### config.mk
export PLATFORM = asap7
export DESIGN_NAME = rice_stream_decoder
export DESIGN_NICKNAME = d
export VERILOG_FILES = /design/src/rtl/rice_stream_decoder.sv
export SDC_FILE = /design/constraint.sdc
export NUM_CORES = 1
export LEC_CHECK = 0
export BUFFER_PORTS_ARGS = -buffer_cell BUFx2_ASAP7_75t_R
export CORE_MARGIN = 1.5
export CORE_UTILIZATION = 45
export CORNER = WC
export CTS_BUF_LIST = BUFx8_ASAP7_75t_R
export CTS_CLUSTER_DIAMETER = 50
export DETAILED_ROUTE_END_ITERATION = 8
export PLACE_DENSITY_LB_ADDON = 0.15
export SETUP_SLACK_MARGIN = 15.0
export SLEW_MARGIN = 20
export SYNTH_ARGS = -nofsm -noshare
export SYNTH_HDL_FRONTEND = slang
export SYNTH_SLANG_ARGS = --single-unit
### constraint.sdc
# times in ps, capacitances in fF
create_clock -name iClock -period 870 [get_ports iClock]
set_input_delay 130.5 -clock iClock [delete_from_list [all_inputs] [get_ports iClock]]
set_output_delay 130.5 -clock iClock [all_outputs]
set_load 2 [all_outputs]
### src/rtl/rice_stream_decoder.sv
// Rice residual stream decoder: reads 16-bit words MSB first from RAM and decodes
// unary-quotient / k-bit-remainder / zigzag codes into signed 16-bit residuals.
module rice_stream_decoder (
  input  logic        iClock,
  input  logic        iReset,
  input  logic        iEnable,
  input  logic        iStart,
  input  logic [3:0]  iRiceParam,
  input  logic [15:0] iCount,
  output logic        oRamReadEnable,
  output logic [15:0] oRamAddress,
  input  logic [15:0] iRamData,
  output logic [15:0] oResidual,
  output logic        oValid,
  output logic        oDone,
  output logic        oError
);

  typedef enum logic [2:0] {StIdle, StFill, StUnary, StBin, StDone} state_e;

  state_e      state_q, state_d;
  logic [3:0]  k_q, k_d;
  logic [15:0] count_q, count_d;
  logic [15:0] emitted_q, emitted_d;
  // One bit wider than a word: with k = 0 the quotient limit is 65536.
  logic [16:0] quot_q, quot_d;
  logic [15:0] rem_q, rem_d;
  logic [3:0]  bin_cnt_q, bin_cnt_d;
  logic [15:0] cur_q, cur_d;
  logic [3:0]  bit_idx_q, bit_idx_d;
  logic [15:0] pf_q, pf_d;
  logic        pf_valid_q, pf_valid_d;
  logic        rd_pend_q, rd_pend_d;
  logic [15:0] addr_q, addr_d;
  logic [15:0] residual_q, residual_d;
  logic        valid_q, valid_d;
  logic        error_q, error_d;

  logic        read_en;
  logic        cur_bit;
  logic        emit;
  logic [16:0] quot_inc;
  logic [16:0] quot_limit;
  logic [15:0] rem_shift;
  logic [15:0] code_u;

  // Next-state: FSM, bit consumption, read issue and read-data capture.
  always_comb begin
    state_d    = state_q;
    k_d        = k_q;
    count_d    = count_q;
    emitted_d  = emitted_q;
    quot_d     = quot_q;
    rem_d      = rem_q;
    bin_cnt_d  = bin_cnt_q;
    cur_d      = cur_q;
    bit_idx_d  = bit_idx_q;
    pf_d       = pf_q;
    pf_valid_d = pf_valid_q;
    addr_d     = addr_q;
    residual_d = residual_q;
    valid_d    = valid_q;
    error_d    = error_q;
    read_en    = 1'b0;
    emit       = 1'b0;
    code_u     = '0;
    cur_bit    = cur_q[bit_idx_q];
    quot_inc   = quot_q + 17'd1;
    quot_limit = 17'd1 << (5'd16 - {1'b0, k_q});
    rem_shift  = {rem_q[14:0], cur_bit};

    if (iEnable) begin
      // A pending pulse held through a stall is dropped only on an enabled cycle.
      valid_d = 1'b0;
      unique case (state_q)
        StIdle: begin
          if (iStart) begin
            k_d        = iRiceParam;
            count_d    = iCount;
            emitted_d  = '0;
            quot_d     = '0;
            rem_d      = '0;
            bin_cnt_d  = '0;
            addr_d     = '0;
            pf_valid_d = 1'b0;
            bit_idx_d  = 4'd15;
            error_d    = 1'b0;
            if (iRiceParam == 4'd15) begin
              error_d = 1'b1;
              state_d = StDone;
            end else if (iCount == 16'd0) begin
              state_d = StDone;
            end else begin
              state_d = StFill;
            end
          end
        end
        StFill: begin
          // Words 0 and 1 go out back to back; word 0 lands in the current register.
          read_en = (addr_q < 16'd2);
        end
        StUnary, StBin: begin
          if (state_q == StUnary && emitted_q == count_q) begin
            // Count reached: no further bits and no further prefetch.
            state_d = StDone;
          end else begin
            read_en = !pf_valid_q && !rd_pend_q;
            if (bit_idx_q == 4'd0) begin
              cur_d      = pf_q;
              pf_valid_d = 1'b0;
              bit_idx_d  = 4'd15;
            end else begin
              bit_idx_d = bit_idx_q - 4'd1;
            end
            if (state_q == StUnary) begin
              if (cur_bit) begin
                if (k_q == 4'd0) begin
                  emit   = 1'b1;
                  code_u = quot_q[15:0];
                end else begin
                  state_d   = StBin;
                  bin_cnt_d = k_q;
                end
              end else begin
                quot_d = quot_inc;
                if (quot_inc == quot_limit) begin
                  error_d = 1'b1;
                  state_d = StDone;
                end
              end
            end else begin
              rem_d     = rem_shift;
              bin_cnt_d = bin_cnt_q - 4'd1;
              if (bin_cnt_q == 4'd1) begin
                emit    = 1'b1;
                code_u  = (quot_q[15:0] << k_q) | rem_shift;
                state_d = StUnary;
              end
            end
          end
        end
        StDone: state_d = StIdle;
        default: state_d = StIdle;
      endcase
    end

    if (emit) begin
      valid_d    = 1'b1;
      // Zigzag unfold: even codes are non-negative, odd codes negative.
      residual_d = {1'b0, code_u[15:1]} ^ {16{code_u[0]}};
      emitted_d  = emitted_q + 16'd1;
      quot_d     = '0;
      rem_d      = '0;
    end

    if (read_en) begin
      addr_d = addr_q + 16'd1;
    end
    rd_pend_d = read_en;

    // Read data is captured one cycle after the strobe even while stalled.
    if (rd_pend_q) begin
      if (state_q == StFill) begin
        cur_d     = iRamData;
        bit_idx_d = 4'd15;
        state_d   = StUnary;
      end else begin
        pf_d       = iRamData;
        pf_valid_d = 1'b1;
      end
    end
  end

  // State registers with asynchronous active-low reset.
  always_ff @(posedge iClock or negedge iReset) begin
    if (!iReset) begin
      state_q    <= StIdle;
      k_q        <= '0;
      count_q    <= '0;
      emitted_q  <= '0;
      quot_q     <= '0;
      rem_q      <= '0;
      bin_cnt_q  <= '0;
      cur_q      <= '0;
      bit_idx_q  <= '0;
      pf_q       <= '0;
      pf_valid_q <= 1'b0;
      rd_pend_q  <= 1'b0;
      addr_q     <= '0;
      residual_q <= '0;
      valid_q    <= 1'b0;
      error_q    <= 1'b0;
    end else begin
      state_q    <= state_d;
      k_q        <= k_d;
      count_q    <= count_d;
      emitted_q  <= emitted_d;
      quot_q     <= quot_d;
      rem_q      <= rem_d;
      bin_cnt_q  <= bin_cnt_d;
      cur_q      <= cur_d;
      bit_idx_q  <= bit_idx_d;
      pf_q       <= pf_d;
      pf_valid_q <= pf_valid_d;
      rd_pend_q  <= rd_pend_d;
      addr_q     <= addr_d;
      residual_q <= residual_d;
      valid_q    <= valid_d;
      error_q    <= error_d;
    end
  end

  assign oRamReadEnable = read_en;
  assign oRamAddress    = addr_q;
  assign oResidual      = residual_q;
  assign oValid         = valid_q & iEnable;
  assign oDone          = (state_q == StDone) & iEnable;
  assign oError         = error_q;

endmodule

### asap7_excerpts/config.mk
# Excerpt of asap7/config.mk
# The design's config.mk overrides what is set with ?=.
export DONT_USE_CELLS          = *x1p*_ASAP7* *xp*_ASAP7*
export DONT_USE_CELLS          += SDF* ICG*
export MIN_ROUTING_LAYER       ?= M2
export MIN_CLK_ROUTING_LAYER   ?= M4
export MAX_ROUTING_LAYER       ?= M7
### asap7_excerpts/tech.lef
# Excerpt of asap7/lef/asap7_tech_1x_201209.lef
LAYER M1
  TYPE ROUTING ;
  DIRECTION VERTICAL ;
  PITCH 0.036 ;
  WIDTH 0.018 ;
END M1
LAYER M2
  TYPE ROUTING ;
  DIRECTION HORIZONTAL ;
  WIDTH 0.018 ;
  PITCH 0.045 0.036 ;
END M2
LAYER M3
  TYPE ROUTING ;
  DIRECTION VERTICAL ;
  PITCH 0.036 ;
  WIDTH 0.018 ;
END M3
LAYER M4
  TYPE ROUTING ;
  DIRECTION HORIZONTAL ;
  PITCH 0.048 ;
  WIDTH 0.024 ;
END M4
LAYER M5
  TYPE ROUTING ;
  DIRECTION VERTICAL ;
  PITCH 0.048 ;
  WIDTH 0.024 ;
END M5
LAYER M6
  TYPE ROUTING ;
  DIRECTION HORIZONTAL ;
  PITCH 0.064 ;
  WIDTH 0.032 ;
END M6
LAYER M7
  TYPE ROUTING ;
  DIRECTION VERTICAL ;
  PITCH 0.064 ;
  WIDTH 0.032 ;
  TYPE ROUTING ;
  DIRECTION VERTICAL ;
END M7
# Excerpt of asap7/lef/asap7sc7p5t_28_R_1x_220121a.lef
SITE asap7sc7p5t
  CLASS CORE ;
  SIZE 0.054 BY 0.270 ;
END asap7sc7p5t
### asap7_excerpts/setRC.tcl
# Excerpt of asap7/setRC.tcl
# kohm/um and fF/um, for estimates until the routed wires are extracted.
set_layer_rc -layer M2 -resistance 4.62311E-02 -capacitance 1.84542E-01
set_layer_rc -layer M3 -resistance 3.63251E-02 -capacitance 1.53955E-01
set_layer_rc -layer M4 -resistance 2.03083E-02 -capacitance 1.89434E-01
set_layer_rc -layer M5 -resistance 1.93005E-02 -capacitance 1.71593E-01
set_layer_rc -layer M6 -resistance 1.18619E-02 -capacitance 1.76146E-01
set_layer_rc -layer M7 -resistance 1.25311E-02 -capacitance 1.47030E-01
set_wire_rc -signal -resistance 3.23151E-02 -capacitance 1.73323E-01
set_wire_rc -clock -resistance 5.13971E-02 -capacitance 1.44549E-01
### asap7_excerpts/cells.lib
/* An excerpt, not the whole library; the values are those that the flow read. Cells: for some kinds
   of gate, the type with the most total area after synthesis of the first run. Some cells of the
   worst setup path after synthesis of the first run are included. Some of that path's arcs have
   their delay table, with only the index points near the path's slews and loads. Where several
   tables fit an arc's edges, the slowest sets its delay; tables that set no delay on this path are
   left out. Further tables are examples, with their first few index points only. Units and nominal
   conditions, the same in each file, are given once. Other cells, attributes and tables are
   omitted. */
/* asap7/lib/NLDM/asap7sc7p5t_AO_RVT_SS_nldm_211120.lib.gz */
library (asap7sc7p5t_AO_RVT_SS_nldm_211120) {
  delay_model : table_lookup;
  capacitive_load_unit (1,ff);
  leakage_power_unit : "1pW";
  time_unit : "1ps";
  voltage_unit : "1V";
  input_threshold_pct_fall : 50;
  input_threshold_pct_rise : 50;
  nom_temperature : 100;
  nom_voltage : 0.63;
  output_threshold_pct_fall : 50;
  output_threshold_pct_rise : 50;
  slew_lower_threshold_pct_fall : 10;
  slew_lower_threshold_pct_rise : 10;
  slew_upper_threshold_pct_fall : 90;
  slew_upper_threshold_pct_rise : 90;
  operating_conditions (PVT_0P63V_100C) {
    process : 1;
    temperature : 100;
    voltage : 0.63;
  }
  lu_table_template (delay_template_7x7_x1) {
    variable_1 : input_net_transition;
    variable_2 : total_output_net_capacitance;
  }
  power_lut_template (power_template_7x7_x1) {
    variable_1 : input_transition_time;
    variable_2 : total_output_net_capacitance;
  }
  cell (AO21x1_ASAP7_75t_R) {
    area : 0.08748;
    leakage_power () {
      value : 1595.57;
    }
    pin (Y) {
      direction : output;
      function : "(A1 * A2) + (B)";
      max_capacitance : 46.08;
      internal_power () {
        related_pin : "B";
        when : "(!A1 * !A2)";
        rise_power (power_template_7x7_x1) {
          index_1 ("5, 10, 20");
          index_2 ("0.72, 1.44");
          values ( \
            "0.0825674, 0.085276", \
            "0.0801757, 0.0829891", \
            "0.0757783, 0.0782676" \
          );
        }
      }
    }
    pin (A1) {
      direction : input;
      capacitance : 0.514506;
      rise_capacitance : 0.514506;
      fall_capacitance : 0.50706;
    }
    pin (A2) {
      direction : input;
      capacitance : 0.528252;
      rise_capacitance : 0.528014;
      fall_capacitance : 0.528252;
    }
    pin (B) {
      direction : input;
      capacitance : 0.529141;
      rise_capacitance : 0.525341;
      fall_capacitance : 0.529141;
    }
  }
  cell (AO32x1_ASAP7_75t_R) {
    area : 0.11664;
    pin (Y) {
      direction : output;
      function : "(A1 * A2 * A3) + (B1 * B2)";
      max_capacitance : 46.08;
      timing () {
        related_pin : "B1";
        timing_sense : positive_unate;
        timing_type : combinational;
        when : "(A1 * A2 * !A3 * B2)";
        cell_fall (delay_template_7x7_x1) {
          index_1 ("20, 40");
          index_2 ("2.88, 5.76");
          values ( \
            "60.2453, 75.4225", \
            "66.4182, 81.6051" \
          );
        }
      }
    }
    pin (A1) {
      direction : input;
      capacitance : 0.466978;
      rise_capacitance : 0.464106;
      fall_capacitance : 0.466978;
    }
    pin (A2) {
      direction : input;
      capacitance : 0.382854;
      rise_capacitance : 0.382854;
      fall_capacitance : 0.380172;
    }
    pin (A3) {
      direction : input;
      capacitance : 0.431154;
      rise_capacitance : 0.431154;
      fall_capacitance : 0.427334;
    }
    pin (B1) {
      direction : input;
      capacitance : 0.415392;
      rise_capacitance : 0.415392;
      fall_capacitance : 0.415157;
    }
    pin (B2) {
      direction : input;
      capacitance : 0.373094;
      rise_capacitance : 0.373094;
      fall_capacitance : 0.368904;
    }
  }
}
/* asap7/lib/NLDM/asap7sc7p5t_INVBUF_RVT_SS_nldm_220122.lib.gz */
library (asap7sc7p5t_INVBUF_RVT_SS_nldm_211120) {
  lu_table_template (delay_template_7x7_x1) {
    variable_1 : input_net_transition;
    variable_2 : total_output_net_capacitance;
  }
  cell (BUFx3_ASAP7_75t_R) {
    area : 0.08748;
    pin (Y) {
      direction : output;
      function : "A";
      max_capacitance : 92.16;
      timing () {
        related_pin : "A";
        timing_sense : positive_unate;
        timing_type : combinational;
        cell_fall (delay_template_7x7_x1) {
          index_1 ("10, 20, 40");
          index_2 ("2.88, 5.76, 11.52");
          values ( \
            "29.8185, 35.4588, 45.4512", \
            "33.4763, 39.1304, 49.1311", \
            "40.4033, 46.0787, 56.0753" \
          );
        }
      }
    }
    pin (A) {
      direction : input;
      capacitance : 0.587707;
      rise_capacitance : 0.587656;
      fall_capacitance : 0.587707;
    }
  }
}
/* asap7/lib/NLDM/asap7sc7p5t_OA_RVT_SS_nldm_211120.lib.gz */
library (asap7sc7p5t_OA_RVT_SS_nldm_211120) {
  lu_table_template (delay_template_7x7_x1) {
    variable_1 : input_net_transition;
    variable_2 : total_output_net_capacitance;
  }
  cell (OA211x2_ASAP7_75t_R) {
    area : 0.11664;
    pin (Y) {
      direction : output;
      function : "(A1 * B * C) + (A2 * B * C)";
      max_capacitance : 92.16;
      timing () {
        related_pin : "A2";
        timing_sense : positive_unate;
        timing_type : combinational;
        cell_fall (delay_template_7x7_x1) {
          index_1 ("20, 40, 80");
          index_2 ("1.44, 2.88");
          values ( \
            "52.4528, 58.554", \
            "58.2497, 64.3504", \
            "70.5449, 76.6304" \
          );
        }
      }
    }
    pin (A1) {
      direction : input;
      capacitance : 0.452518;
      rise_capacitance : 0.450054;
      fall_capacitance : 0.452518;
    }
    pin (A2) {
      direction : input;
      capacitance : 0.481403;
      rise_capacitance : 0.481403;
      fall_capacitance : 0.480953;
    }
    pin (B) {
      direction : input;
      capacitance : 0.364942;
      rise_capacitance : 0.364942;
      fall_capacitance : 0.359935;
    }
    pin (C) {
      direction : input;
      capacitance : 0.375156;
      rise_capacitance : 0.375156;
      fall_capacitance : 0.368269;
    }
  }
  cell (OA21x2_ASAP7_75t_R) {
    area : 0.10206;
    leakage_power () {
      value : 2495.68;
    }
    pin (Y) {
      direction : output;
      function : "(A1 * B) + (A2 * B)";
      max_capacitance : 92.16;
    }
    pin (A1) {
      direction : input;
      capacitance : 0.513005;
      rise_capacitance : 0.508331;
      fall_capacitance : 0.513005;
    }
    pin (A2) {
      direction : input;
      capacitance : 0.542924;
      rise_capacitance : 0.542924;
      fall_capacitance : 0.542145;
    }
    pin (B) {
      direction : input;
      capacitance : 0.531608;
      rise_capacitance : 0.531608;
      fall_capacitance : 0.525547;
    }
  }
}
/* asap7/lib/NLDM/asap7sc7p5t_SEQ_RVT_SS_nldm_220123.lib */
library (asap7sc7p5t_SEQ_RVT_SS_nldm_220123) {
  power_lut_template (passive_power_template_7x1) {
    variable_1 : input_transition_time;
  }
  cell (DFFASRHQNx1_ASAP7_75t_R) {
    area : 0.37908;
    leakage_power () {
      value : 4004.39;
    }
    pin (QN) {
      direction : output;
      function : "IQN";
      max_capacitance : 46.08;
    }
    pin (CLK) {
      direction : input;
      capacitance : 0.433982;
      rise_capacitance : 0.433982;
      fall_capacitance : 0.433396;
      internal_power () {
        when : "(!D * !RESETN * !SETN * !QN)";
        rise_power (passive_power_template_7x1) {
          index_1 ("5, 10");
          values ( \
            "0.212268, 0.210696" \
          );
        }
      }
    }
    pin (D) {
      direction : input;
      capacitance : 0.527811;
      rise_capacitance : 0.527811;
      fall_capacitance : 0.521693;
    }
    pin (RESETN) {
      direction : input;
      capacitance : 0.704025;
      rise_capacitance : 0.704025;
      fall_capacitance : 0.701066;
    }
    pin (SETN) {
      direction : input;
      capacitance : 1.02641;
      rise_capacitance : 1.02641;
      fall_capacitance : 1.0259;
    }
    ff (IQN,IQNN) {
      clear : "!SETN";
      clocked_on : "CLK";
      next_state : "!D";
      preset : "!RESETN";
    }
  }
}
/* asap7/lib/NLDM/asap7sc7p5t_SIMPLE_RVT_SS_nldm_211120.lib.gz */
library (asap7sc7p5t_SIMPLE_RVT_SS_nldm_211120) {
  lu_table_template (delay_template_7x7_x1) {
    variable_1 : input_net_transition;
    variable_2 : total_output_net_capacitance;
  }
  cell (AND2x2_ASAP7_75t_R) {
    area : 0.08748;
    pin (Y) {
      direction : output;
      function : "(A * B)";
      max_capacitance : 92.16;
      timing () {
        related_pin : "A";
        timing_sense : positive_unate;
        timing_type : combinational;
        cell_fall (delay_template_7x7_x1) {
          index_1 ("20, 40, 80");
          index_2 ("1.44, 2.88, 5.76");
          values ( \
            "34.9035, 39.6551, 47.6741", \
            "42.3114, 47.0452, 55.0957", \
            "54.4402, 59.4088, 67.629" \
          );
        }
      }
    }
    pin (A) {
      direction : input;
      capacitance : 0.447496;
      rise_capacitance : 0.447496;
      fall_capacitance : 0.437154;
    }
    pin (B) {
      direction : input;
      capacitance : 0.490388;
      rise_capacitance : 0.489888;
      fall_capacitance : 0.490388;
    }
  }
  cell (NAND2x1_ASAP7_75t_R) {
    area : 0.08748;
    leakage_power () {
      value : 1019.9;
    }
    pin (Y) {
      direction : output;
      function : "(!A) + (!B)";
      max_capacitance : 46.08;
    }
    pin (A) {
      direction : input;
      capacitance : 0.924899;
      rise_capacitance : 0.924899;
      fall_capacitance : 0.89242;
    }
    pin (B) {
      direction : input;
      capacitance : 0.924444;
      rise_capacitance : 0.924352;
      fall_capacitance : 0.924444;
    }
  }
  cell (OR3x1_ASAP7_75t_R) {
    area : 0.08748;
    pin (Y) {
      direction : output;
      function : "(A) + (B) + (C)";
      max_capacitance : 46.08;
      timing () {
        related_pin : "C";
        timing_sense : positive_unate;
        timing_type : combinational;
        cell_fall (delay_template_7x7_x1) {
          index_1 ("10, 20");
          index_2 ("0.72, 1.44, 2.88");
          values ( \
            "44.2832, 49.8127, 58.8612", \
            "46.2898, 51.8108, 60.8392" \
          );
        }
      }
    }
    pin (A) {
      direction : input;
      capacitance : 0.549179;
      rise_capacitance : 0.549179;
      fall_capacitance : 0.548439;
    }
    pin (B) {
      direction : input;
      capacitance : 0.510903;
      rise_capacitance : 0.504309;
      fall_capacitance : 0.510903;
    }
    pin (C) {
      direction : input;
      capacitance : 0.511424;
      rise_capacitance : 0.50249;
      fall_capacitance : 0.511424;
    }
  }
  cell (XNOR2x2_ASAP7_75t_R) {
    area : 0.16038;
    leakage_power () {
      value : 3279.96;
    }
    pin (Y) {
      direction : output;
      function : "(A * B) + (!A * !B)";
      max_capacitance : 92.16;
    }
    pin (A) {
      direction : input;
      capacitance : 0.902191;
      rise_capacitance : 0.901377;
      fall_capacitance : 0.902191;
    }
    pin (B) {
      direction : input;
      capacitance : 0.858791;
      rise_capacitance : 0.858791;
      fall_capacitance : 0.773648;
    }
  }
  cell (XOR2x2_ASAP7_75t_R) {
    area : 0.16038;
    pin (Y) {
      direction : output;
      function : "(A * !B) + (!A * B)";
      max_capacitance : 92.16;
      timing () {
        related_pin : "A";
        timing_sense : negative_unate;
        timing_type : combinational;
        when : "B";
        cell_rise (delay_template_7x7_x1) {
          index_1 ("10, 20, 40");
          index_2 ("1.44, 2.88");
          values ( \
            "49.1874, 55.1275", \
            "52.5122, 58.5064", \
            "58.6494, 64.6361" \
          );
        }
      }
    }
    pin (A) {
      direction : input;
      capacitance : 0.847255;
      rise_capacitance : 0.783507;
      fall_capacitance : 0.847255;
    }
    pin (B) {
      direction : input;
      capacitance : 0.901156;
      rise_capacitance : 0.901156;
      fall_capacitance : 0.893152;
    }
  }
}
# Cells and area after synthesis of the first run, for the excerpt's cell types
# cell n total_area_um2
set synth_cells_by_type {}
lappend synth_cells_by_type {DFFASRHQNx1 147 55.725}
lappend synth_cells_by_type {AO21x1 96 8.398}
lappend synth_cells_by_type {OA21x2 74 7.552}
lappend synth_cells_by_type {NAND2x1 85 7.436}
lappend synth_cells_by_type {OA211x2 55 6.415}
lappend synth_cells_by_type {XNOR2x2 36 5.774}
lappend synth_cells_by_type {OR3x1 62 5.424}
lappend synth_cells_by_type {AND2x2 44 3.849}
lappend synth_cells_by_type {XOR2x2 20 3.208}
lappend synth_cells_by_type {AO32x1 19 2.216}
lappend synth_cells_by_type {BUFx3 5 0.437}
lappend synth_cells_by_type {{other types (26)} 468 39.439}
lappend synth_cells_by_type {{all cells} 1111 145.873}

# Cell delays on the worst setup path before layout of the first run
# Ideal clock, no wire load.
dict set report synth_path_start {
  kind {reg-to-reg}
  launch_clk_at_ps 0.0
}
# cell pins edges input_transition_ps output_load_fF arc_delay_ps
set synth_arcs {}
lappend synth_arcs {DFFASRHQNx1 {CLK -> QN} {rise -> fall} 0.0 0.59 76.8}
lappend synth_arcs {BUFx3 {A -> Y} {fall -> fall} 33.2 8.28 48.1}
lappend synth_arcs {BUFx3 {A -> Y} {fall -> fall} 34.6 4.75 42.2}
lappend synth_arcs {OA211x2 {A2 -> Y} {fall -> fall} 23.5 0.51 49.5}
lappend synth_arcs {OR3x1 {C -> Y} {fall -> fall} 19.7 2.17 56.3}
lappend synth_arcs {AO32x1 {B1 -> Y} {fall -> fall} 34.0 3.67 68.7}
lappend synth_arcs {AND2x2 {A -> Y} {fall -> fall} 46.6 1.99 46.1}
lappend synth_arcs {AO221x1 {A2 -> Y} {fall -> fall} 18.8 0.59 46.8}
lappend synth_arcs {BUFx3 {A -> Y} {fall -> fall} 18.2 6.20 39.2}
lappend synth_arcs {BUFx4f {A -> Y} {fall -> fall} 27.8 8.17 42.0}
lappend synth_arcs {XOR2x2 {A -> Y} {fall -> rise} 27.6 0.54 51.1}
lappend synth_arcs {OA21x2 {A2 -> Y} {rise -> rise} 14.1 0.53 28.8}
dict set report synth_path_end {
  arrival_time_ps 595.8
  t_required_ps 835.9
  setup_slack_ps 240.1
}

==> impl_results.md, run 1 <==
- Outcome: finished, final reports clean
- Period utilisation layout: 88.5%
- Setup Skew: 7.05 ps
- Routed vias/inst: ~7.5
- DR WL/cell: 2.27 um
- Setup TNS Final: 0 ps
- # fillers: around 1700
- First-pass GRT wire length: between 5000 and 6000 um
- Iteration count of the initial detailed-routing pass: 4
- Worst path required time: about 740 ps
- Hold buffers post-CTS: 0
- Worst slew margin: between 20% and 30%
- M3 usage: 18.0%
- Gpl congestion: roughly 0.57
- Final Hold Viols: 0
- Tmin final: 770 ps
- Final Max Tran Viols: 0
- Largest net degree at the start of global routing: 77
- Die area: ~440 um^2
- Startpoint type of the worst setup path: register
- Total Nets Final: between 1000 and 1500
- Worst hold path type: in -> async
- Crit end category: output port
- Synth cell types: 37
- Pwr per Cell Area: around 5000 nW/um^2
- Die height: about 21 um
- Static leakage: 1660 nW
- Routing usage on M4: under 10%
- Yosys warns: 1
- Area grow syn2layout: 10.9%
- Clk slew on worst S/H paths: about 25 ps
- Drt total wl: ~3300 um
- Antenna Cells: 0
- Final setup fails: 0
- WS Path Type: reg -> out
- Cells after DPL: ~1400
- Port Buf Inserts: 75
- CP Max Fanout: 14
- CTS Root Cell: BUFx8
- Crit path DAT: between 600 and 700 ps
- Grt ovf: 0
- Routed vias: 10761
- Clock latency at the later pin of the worst-skew pair: a little over 90 ps
- Row Count: 66
- Synthesized area per cell: around 0.13 um^2
- GRT Total Usage: 8.96%
- Vias in the first global route: between 9000 and 10000
- GRT busiest layer: M2
- Die Width: roughly 21 um
- FF+latch count, synth: around 150
- DRT iter0 DRCs: 342
- Crit path max-delay family: buffers and inverters
- Grt M2 use: 21.1%
- Residual DRC count: 0
- Worst-margin pin slew: between 200 and 250 ps
- Buf/Inv on CP: 3
- Cells after Synth: roughly 1100
- ANT nets after route: 0
- CTS Buf Count: 17
- Setup Buffers After CTS: 0
- Synthesized cell area: around 150 um^2
- Post-CTS resize count: 0
- RSZ-0062 raised after global routing: no
- FMAX: roughly 1.3 GHz
- IO Pins: 76
- CORE AREA: between 300 and 400 um^2
- CTS tree: done
- Clk sinks: between 100 and 150
- Critical Path Max Stage Delay: 124 ps
- CP max stage cell: DFFASRHQNx1
- Share of post-route cells with drive strength above 1: 28.6%
- Clock tree buffer depth: 2
- H-Tree Depth: 4
- Layout Cells excl Fill: between 1000 and 1500
- Starting Density: roughly 46%
- Peak VDD IR: 1340 uV
- Final core occ: slightly above 50%
- Detailed placer's ending HPWL: between 2000 and 2500 um
- Max-Cap Viols: 0
- Crit path top cell by count: INVx1
- Cells along the critical path: INVx1 > OR3x1 > OR5x1 > OA31x2 > AOI21x1 > INVx1 > BUFx2
- Sequential fraction of the synthesis area: a little under two fifths
area by class of cell:
cell class / count / area, um^2 / share of cell area, %
clock inverter: 14 / 1.30 / 0.802
timing repair buffer: 94 / 7.23 / 4.47
tap: 132 / 3.85 / 2.38
clock buffer: 18 / 3.15 / 1.95
tie: 147 / 6.43 / 3.97
inverter: 127 / 5.55 / 3.43
multi-input combinational: 755 / 78.5 / 48.5
sequential: 147 / 55.7 / 34.4
state kept, by name, summed over array words and instances (netlist names), 3 cells and up:
register,flops
quot_q,17
count_q,16
cur_q,16
emitted_q,16
oRamAddress,16
oResidual,16
pf_q,16
rem_q,15
bin_cnt_q,4
bit_idx_q,4
k_q,4
state_q,3
cell usage in the layout (no fill, tap or decap), drive strengths merged, types with 3 or more instances in the layout:
cell / synthesis / final
AO22: 3 / 3
AND4: 25 / 25
AND5: 6 / 6
TIEHI: 1 / 147
AO21: 96 / 96
OR2: 11 / 11
NOR2: 57 / 57
BUF: 81 / 112
DFFASRHQN: 147 / 147
NAND2: 85 / 85
OR4: 24 / 24
AND3: 58 / 58
OR3: 62 / 62
OA22: 3 / 3
XOR2: 20 / 20
OR5: 4 / 4
INV: 127 / 140
OA31: 3 / 3
AOI211: 6 / 6
OA211: 55 / 55
AND2: 44 / 44
OAI21: 31 / 31
AO221: 6 / 6
AOI21: 12 / 12
OA21: 74 / 74
AO32: 19 / 19
NAND3: 5 / 5
XNOR2: 37 / 37
synthesized netlist by cell type:
master	n	area share (%)
DFFASRHQNx1	147	38
INVx1	127	3.8
AO21x1	96	5.8
NAND2x1	85	5.1
BUFx2	75	3.7
OA21x2	74	5.2
OR3x1	62	3.7
AND3x1	58	3.5
NOR2x1	57	3.4
OA211x2	55	4.4
AND2x2	44	2.6
XNOR2x2	36	4.0
OAI21x1	31	2.5
AND4x1	25	1.7
OR4x1	24	1.7
XOR2x2	20	2.2
AO32x1	19	1.5
AOI21x1	12	0.96
OR2x2	11	0.66
AND5x1	6	0.48
AO221x1	6	0.60
AOI211x1	6	0.72
BUFx3	5	0.30
NAND3x1	5	0.55
OR5x1	4	0.32
AO22x1	3	0.27
OA22x2	3	0.30
OA31x2	3	0.45
AO31x2	2	0.32
NOR3x1	2	0.22
OAI22x1	2	0.20
AO211x2	1	0.16
AOI221x1	1	0.14
AOI22x1	1	0.10
BUFx4f	1	0.080
TIEHIx1	1	0.030
XNOR2x1	1	0.12
routing by layer:
metal	wire length, um	vias to the layer above
M3	1620	576
M5	85	2
M4	264	86
M6	0	2
M1	-	4041
M2	1280	6054
M7	3	-
final timing paths:
check,from,to,slack (ps),cells after the start
setup / recovery,state_q[2],oRamReadEnable,100,7
hold / removal,iReset,oResidual[11],53,1
setup reg to reg,bit_idx_q[0],oResidual[10],134,10
hold reg to reg,valid_q,valid_q,83,1
max in group asynchronous,iReset,bin_cnt_q[0],571,2
min in group iClock,iRamData[0],pf_q[0],64,3
per-stage QoR:
step / area [um^2] / setup WS (ps) / power (mW) / hold slack [ps]
2_1_floorplan: 152 / 240 / 0.640 / 80.4
4_1_cts: 161 / 92.6 / 0.817 / 60.9
5_1_grt: 162 / 69.1 / 0.852 / 49.5
3_3_place_gp: 157 / 147 / 0.693 / 83.2
3_5_place_dp: 157 / 140 / 0.694 / 83.9
6_report: 162 / 99.6 / 0.820 / 52.9
cells by family after synthesis:
group,after synthesis,synth area share (%)
AO/OA/AOI/OAI,315,23.5
XOR/XNOR,57,6.28
buffers and inverters,208,7.94
flip-flops,147,38.2
other,1,0.0300
AND/OR/NAND/NOR,383,24.0
power breakdown:
| part | internal (mW) | switching [mW] |
|---|---|---|
| logic | 0.216 | 0.204 |
| registers | 0.213 | 0.0623 |
| clock network | 0.0600 | 0.0623 |
| total | 0.489 | 0.329 |
Power figures use the tool's default switching activity.
==> run 2: changes to the inputs <==
--- a/config.mk
+++ b/config.mk
@@ -12,7 +12,7 @@
 export CTS_BUF_LIST = BUFx8_ASAP7_75t_R
 export CTS_CLUSTER_DIAMETER = 50
 export DETAILED_ROUTE_END_ITERATION = 8
-export PLACE_DENSITY_LB_ADDON = 0.15
+export PLACE_DENSITY = 0.7
 export SETUP_SLACK_MARGIN = 15.0
 export SLEW_MARGIN = 20
 export SYNTH_ARGS = -nofsm -noshare
==> constraint.sdc (replaced) <==
# times in ps, capacitances in fF
create_clock -name iClock -period 860 [get_ports iClock]
set_input_delay 129 -clock iClock [delete_from_list [all_inputs] [get_ports iClock]]
set_output_delay 129 -clock iClock [all_outputs]
set_load 2 [all_outputs]
==> run 2 against run 1 <==
  * First-iteration DRC count up 6.7%
  * Via count down 0.23%
  * Die area unchanged
  * Critical path depth unchanged
  * Highest routed layer unchanged
==> impl_results.md, run 2 (same netlist as run 1, synthesis figures left out) <==
- Outcome: finished, final reports clean
- DRT M2 WL: roughly 1200 um
- Post-CTS resize count: 0
- Static leakage: ~1700 nW
- Layout Cells excl Fill: ~1400
- Vias in the first global route: between 9000 and 10000
- Pwr per Cell Area: between 5000 and 6000 nW/um^2
- ANT nets after route: 0
- CP Max Fanout: 14
- Starting Density: a little under half
- Final setup fails: 0
- Max-Cap Viols: 0
- Gpl congestion: approximately 0.59
- Area grow syn2layout: 10.9%
- Worst slew margin: between 20% and 30%
- DRT iter0 DRCs: 365
- Clock latency at the later pin of the worst-skew pair: around 96 ps
- Drt total wl: 3140 um
- Crit end category: output port
- Worst-margin pin slew: between 200 and 250 ps
- DR WL M3: ~1600 um
- Worst path required time: approximately 730 ps
- GRT Total Usage: under 10%
- Clk slew on worst S/H paths: 27 ps
- Routed vias/inst: 7.51
- Largest register by flop count: quot_q
- WS Path Type: reg -> out
- First-pass GRT wire length: 4980 um
- DR WL/cell: 2.20 um
- Max reg flops: 17
- Port Buf Inserts: between 70 and 80
- Residual DRC count: 0
- CP max stage cell: DFFASRHQNx1
- Routed vias: approximately 11000
- RSZ-0062 raised after global routing: no
- Clock tree buffer depth: 2
- CTS tree: done
- Crit path top cell by count: INVx1
- CORE AREA: approximately 320 um^2
- CTS Buf Count: 17
- CTS Root Cell: BUFx8
- Setup Skew: 9.57 ps
- Die area: about 440 um^2
- Hold buffers post-CTS: 0
- Total Nets Final: approximately 1300
- IO Pins: 76
- Clk sinks: 147
- Detailed placer's ending HPWL: 2250 um
- H-Tree Depth: 4
- Peak VDD IR: 1410 uV
- Setup TNS Final: 0 ps
- Worst hold path type: in -> async
- Die height: between 20 and 25 um
- Critical Path Max Stage Delay: 118 ps
- Grt ovf: 0
- Startpoint type of the worst setup path: register
- WL M4: ~290 um
- Row Count: 66
- Commonest non-fill, non-tap cells in the layout: DFFASRHQNx1 (147), TIEHIx1 (147), INVx1 (127), AO21x1 (96)
- Final Hold Viols: 0
- Tmin final: 770 ps
- Share of post-route cells with drive strength above 1: 28.6%
- FMAX: 1.30 GHz
- Cells after DPL: about 1400
- Setup Buffers After CTS: 0
- Crit path DAT: between 600 and 700 ps
- Pre-CTS setup slack: roughly 130 ps
- Antenna Cells: 0
- Die Width: approximately 21 um
- Iteration count of the initial detailed-routing pass: 4
- Final Max Tran Viols: 0
- Largest net degree at the start of global routing: 84
- Period utilisation layout: 89.6%
- Setup slack after layout: about 90 ps
- Cells along the critical path: INVx1 > OR3x1 > OR5x1 > OA31x2 > AOI21x1 > INVx1 > BUFx2
run 2: final timing paths:
check                              from        endpoint  slack, ps  cells past startpoint
setup / recovery             state_q[0]  oRamReadEnable         90                      7
hold / removal                   iReset          k_q[0]         42                      1
setup reg to reg           bit_idx_q[0]    oResidual[9]        161                      8
hold reg to reg                 valid_q         valid_q         85                      1
max in group asynchronous        iReset   emitted_q[14]        630                      2
min in group iClock         iRamData[0]         pf_q[0]         60                      3
run 2: metal layers:
layer	part of all wire, %	vias to the layer above	GRT usage (%)
M7	0.19	-	0.142
M6	0	2	0
M5	2.2	2	1.72
M4	9.1	68	2.42
M3	51	601	17.9
M2	38	6033	20.2
M1	-	4030	-
run 2: final cells by class:
class / instances / area, um^2
Clock inverter: 13 / 1.65
Multi-Input combinational cell: 755 / 78.5
Sequential cell: 147 / 55.7
Tap cell: 132 / 3.85
Timing Repair Buffer: 89 / 6.72
Fill cell: 1654 / 159
Inverter: 127 / 5.55
Clock buffer: 19 / 3.32
Tie cell: 147 / 6.43
run 2: power breakdown:
group	internal [mW]	switching, mW	leakage (nW)
combinational	0.216	0.204	1250
sequential	0.215	0.0619	319
clock	0.0651	0.0667	82.9
total	0.497	0.333	1660
run 2: critical path, delay by kind of cell (launching register included):
kind	cells	cell delay, ps
simple gates	2	160
flops	1	118
buf+inv	3	175
compound gates	2	89
run 2: through the flow:
stage | hold WS [ps] | cell area [um^2] | power, mW | utilization [%]
after floorplan | 80.4 | 152 | 0.648 | -
after global placement | 83.8 | 157 | 0.697 | 48.9
after detailed placement | 84.7 | 157 | 0.701 | 48.9
after CTS | 49.9 | 162 | 0.833 | 50.5
after global routing | 42.8 | 162 | 0.865 | 50.5
final | 41.6 | 162 | 0.831 | 50.5
==> run 3: changes to the inputs <==
--- a/config.mk
+++ b/config.mk
@@ -6,6 +6,7 @@
 export NUM_CORES = 1
 export LEC_CHECK = 0
 export BUFFER_PORTS_ARGS = -buffer_cell BUFx2_ASAP7_75t_R
+export CORE_ASPECT_RATIO = 2
 export CORE_MARGIN = 1.5
 export CORE_UTILIZATION = 45
 export CORNER = WC
@@ -13,6 +14,7 @@
 export CTS_CLUSTER_DIAMETER = 50
 export DETAILED_ROUTE_END_ITERATION = 8
 export PLACE_DENSITY = 0.7
+export RECOVER_POWER = 100
 export SETUP_SLACK_MARGIN = 15.0
 export SLEW_MARGIN = 20
 export SYNTH_ARGS = -nofsm -noshare
==> run 3 against run 2 <==
  * Via count fell by 1.1%
  * Register-to-register slack lost 43 ps
  * Largest power group unchanged
  * Routed wire length increased by 5.0%
  * Maximum frequency decreased by 0.79%
  * The run now ends with slew limit unresolved
  * Final cell count grew 4.1%
  * Clock skew decreased by 2.2 ps
  * Utilization is 0.64 points higher
==> impl_results.md, run 3 (same netlist as run 1, synthesis figures left out) <==
- Outcome: finished with violations
- Violated checks: slew limit
- Sw Pwr: 0.330 mW
- Die Width: roughly 16 um
- Cells after DPL: roughly 1500
- Final core occ: ~51%
- Worst hold path type: in -> reg
- Die height: about 28 um
- Setup slack after layout: around 84 ps
- Die area: 448 um^2
- Period utilisation layout: about nine tenths
- Routed vias/inst: roughly 7
- Share of power burned in registers: 33.5%
- CTS Root Cell: BUFx8
- Clock latency at the later pin of the worst-skew pair: 94 ps
- Startpoint type of the worst setup path: register
- Area grow syn2layout: 11.7%
- Tot Pwr: a little over 0.8 mW
- R2R setup slack: approximately 120 ps
- Net Sw Frac: about two fifths
- Tmin final: approximately 780 ps
- Routed vias: between 10000 and 15000
- WS Path Type: reg -> out
- Residual DRC count: 0
- Setup Skew: between 7 and 8 ps
- Clk pwr share: 15.0%
- Drt total wl: ~3300 um
- CP max stage cell: DFFASRHQNx1
- Placed inst area: ~160 um^2
- Iteration count of the initial detailed-routing pass: 5
- Design Area, Final: 163 um^2
- Final Hold Viols: 0
- Worst r2r src: bit_idx_q[0]
- CORE AREA: 319 um^2
- FMAX: ~1.3 GHz
- Pre-CTS setup slack: 125 ps
- GRT Total Usage: under 10%
- Cells along the critical path: INVx1 > OR3x1 > OR5x1 > OA31x2 > AOI21x1 > INVx1 > BUFx2
- Share of post-route cells with drive strength above 1: between 20 and 30%
- Post-CTS resize count: 0
- Largest net degree at the start of global routing: 76
- Max-Cap Viols: 0
- Worst-margin pin slew: 518 ps
- Critical R2R Capture: oResidual[12]
- Hold slack: between 60 and 70 ps
- Largest register by flop count: quot_q
- RSZ-0062 raised after global routing: no
- Cells on worst reg2reg path: 8
- Grt ovf: 0
- Clk sinks: ~150
- Vias in the first global route: ~10000
- Setup TNS Final: 0 ps
- IO Pins: 76
- Row Count: 93
- Internal Pwr Total: roughly 0.5 mW
- Detailed placer's ending HPWL: about 2500 um
- Port Buf Inserts: 75
- Antenna Cells: 0
- Peak VDD IR: 1320 uV
- Clock tree buffer depth: 2
- DRT iter0 DRCs: about 260
- Crit path DAT: 647 ps
- H-Tree Depth: 4
- DR WL/cell: between 2 and 2.5 um
- ANT nets after route: 0
- Commonest non-fill, non-tap cells in the layout: DFFASRHQNx1 (147), TIEHIx1 (147), INVx1 (131), AO21x1 (96), BUFx2 (91)
- Final Max Tran Viols: 76
- Static leakage: roughly 1700 nW
- Hold buffers post-CTS: 0
- CP Max Fanout: 14
- Final setup fails: 0
- Clk slew on worst S/H paths: 25 ps
- Setup Buffers After CTS: 0
- Logic gate share of total power: around half
- Crit path from: state_q[0]
- Starting Density: 45.8%
- First-pass GRT wire length: slightly above 5000 um
- Crit path top cell by count: INVx1
- CTS tree: done
- Critical Path Max Stage Delay: about 120 ps
- Crit end category: output port
- Setup crit end: oRamReadEnable
- Layout Cells excl Fill: between 1000 and 1500
- Max reg flops: 17
- Pwr per Cell Area: 5090 nW/um^2
- Gpl congestion: ~0.56
- CTS Buf Count: 17
- Worst path required time: around 730 ps
- Total Nets Final: approximately 1300
- Worst slew margin: -61.9%
-- run 3: cell types whose count changed in the layout (fill, tap and decap cells not counted) --
cell	change
BUFx2	+6
INVx1	+4
BUFx4	+1
INVx5	-3
INVx3	-1
CKINVDCx5p33	-1
CKINVDCx6p67	-1
AO221x2	-1
BUFx8	+1
INVx6	-2
INVx4	+3
BUFx6f	-2
AO221x1	+1
-- run 3: critical path: cells and delay by family (launching register included) --
kind	cells	cell delay (ps)
compound gates	2	87
simple gates	2	161
flops	1	121
buf+inv	3	180
-- run 3: layout make-up --
| type | instances | area, um^2 |
|---|---|---|
| Sequential cell | 147 | 55.7 |
| Inverter | 127 | 5.55 |
| Tie cell | 147 | 6.43 |
| Fill cell | 1743 | 156 |
| Clock buffer | 20 | 3.50 |
| Timing Repair Buffer | 94 | 6.97 |
| Tap cell | 186 | 5.42 |
| Multi-Input combinational cell | 755 | 78.5 |
| Clock inverter | 12 | 0.802 |
-- run 3: worst min-delay path by stage --
stage,slack (ps),depth (start not counted),to,from
2_1_floorplan,80,1,valid_q,valid_q
3_3_place_gp,83,1,valid_q,valid_q
3_5_place_dp,84,1,valid_q,valid_q
4_1_cts,57,1,quot_q[8],iReset
5_1_grt,58,3,pf_q[0],iRamData[0]
6_report,63,3,pf_q[0],iRamData[0]
-- run 3: routing by layer --
layer,up-vias,global-route usage (%),routed length (um)
M2,6000,16.1,1040
M3,494,21.1,1870
M5,0,3.77,172
M6,0,0,0
M1,4040,-,-
M4,88,1.99,216
M7,-,0,0
-- run 3: power groups by stage --
stage / clock, mW / sequential (mW) / combinational, mW
2_1_floorplan: 0 / 0.264 / 0.384
3_3_place_gp: 0 / 0.280 / 0.420
3_5_place_dp: 0 / 0.281 / 0.424
4_1_cts: 0.126 / 0.278 / 0.425
5_1_grt: 0.131 / 0.283 / 0.446
6_report: 0.125 / 0.278 / 0.426
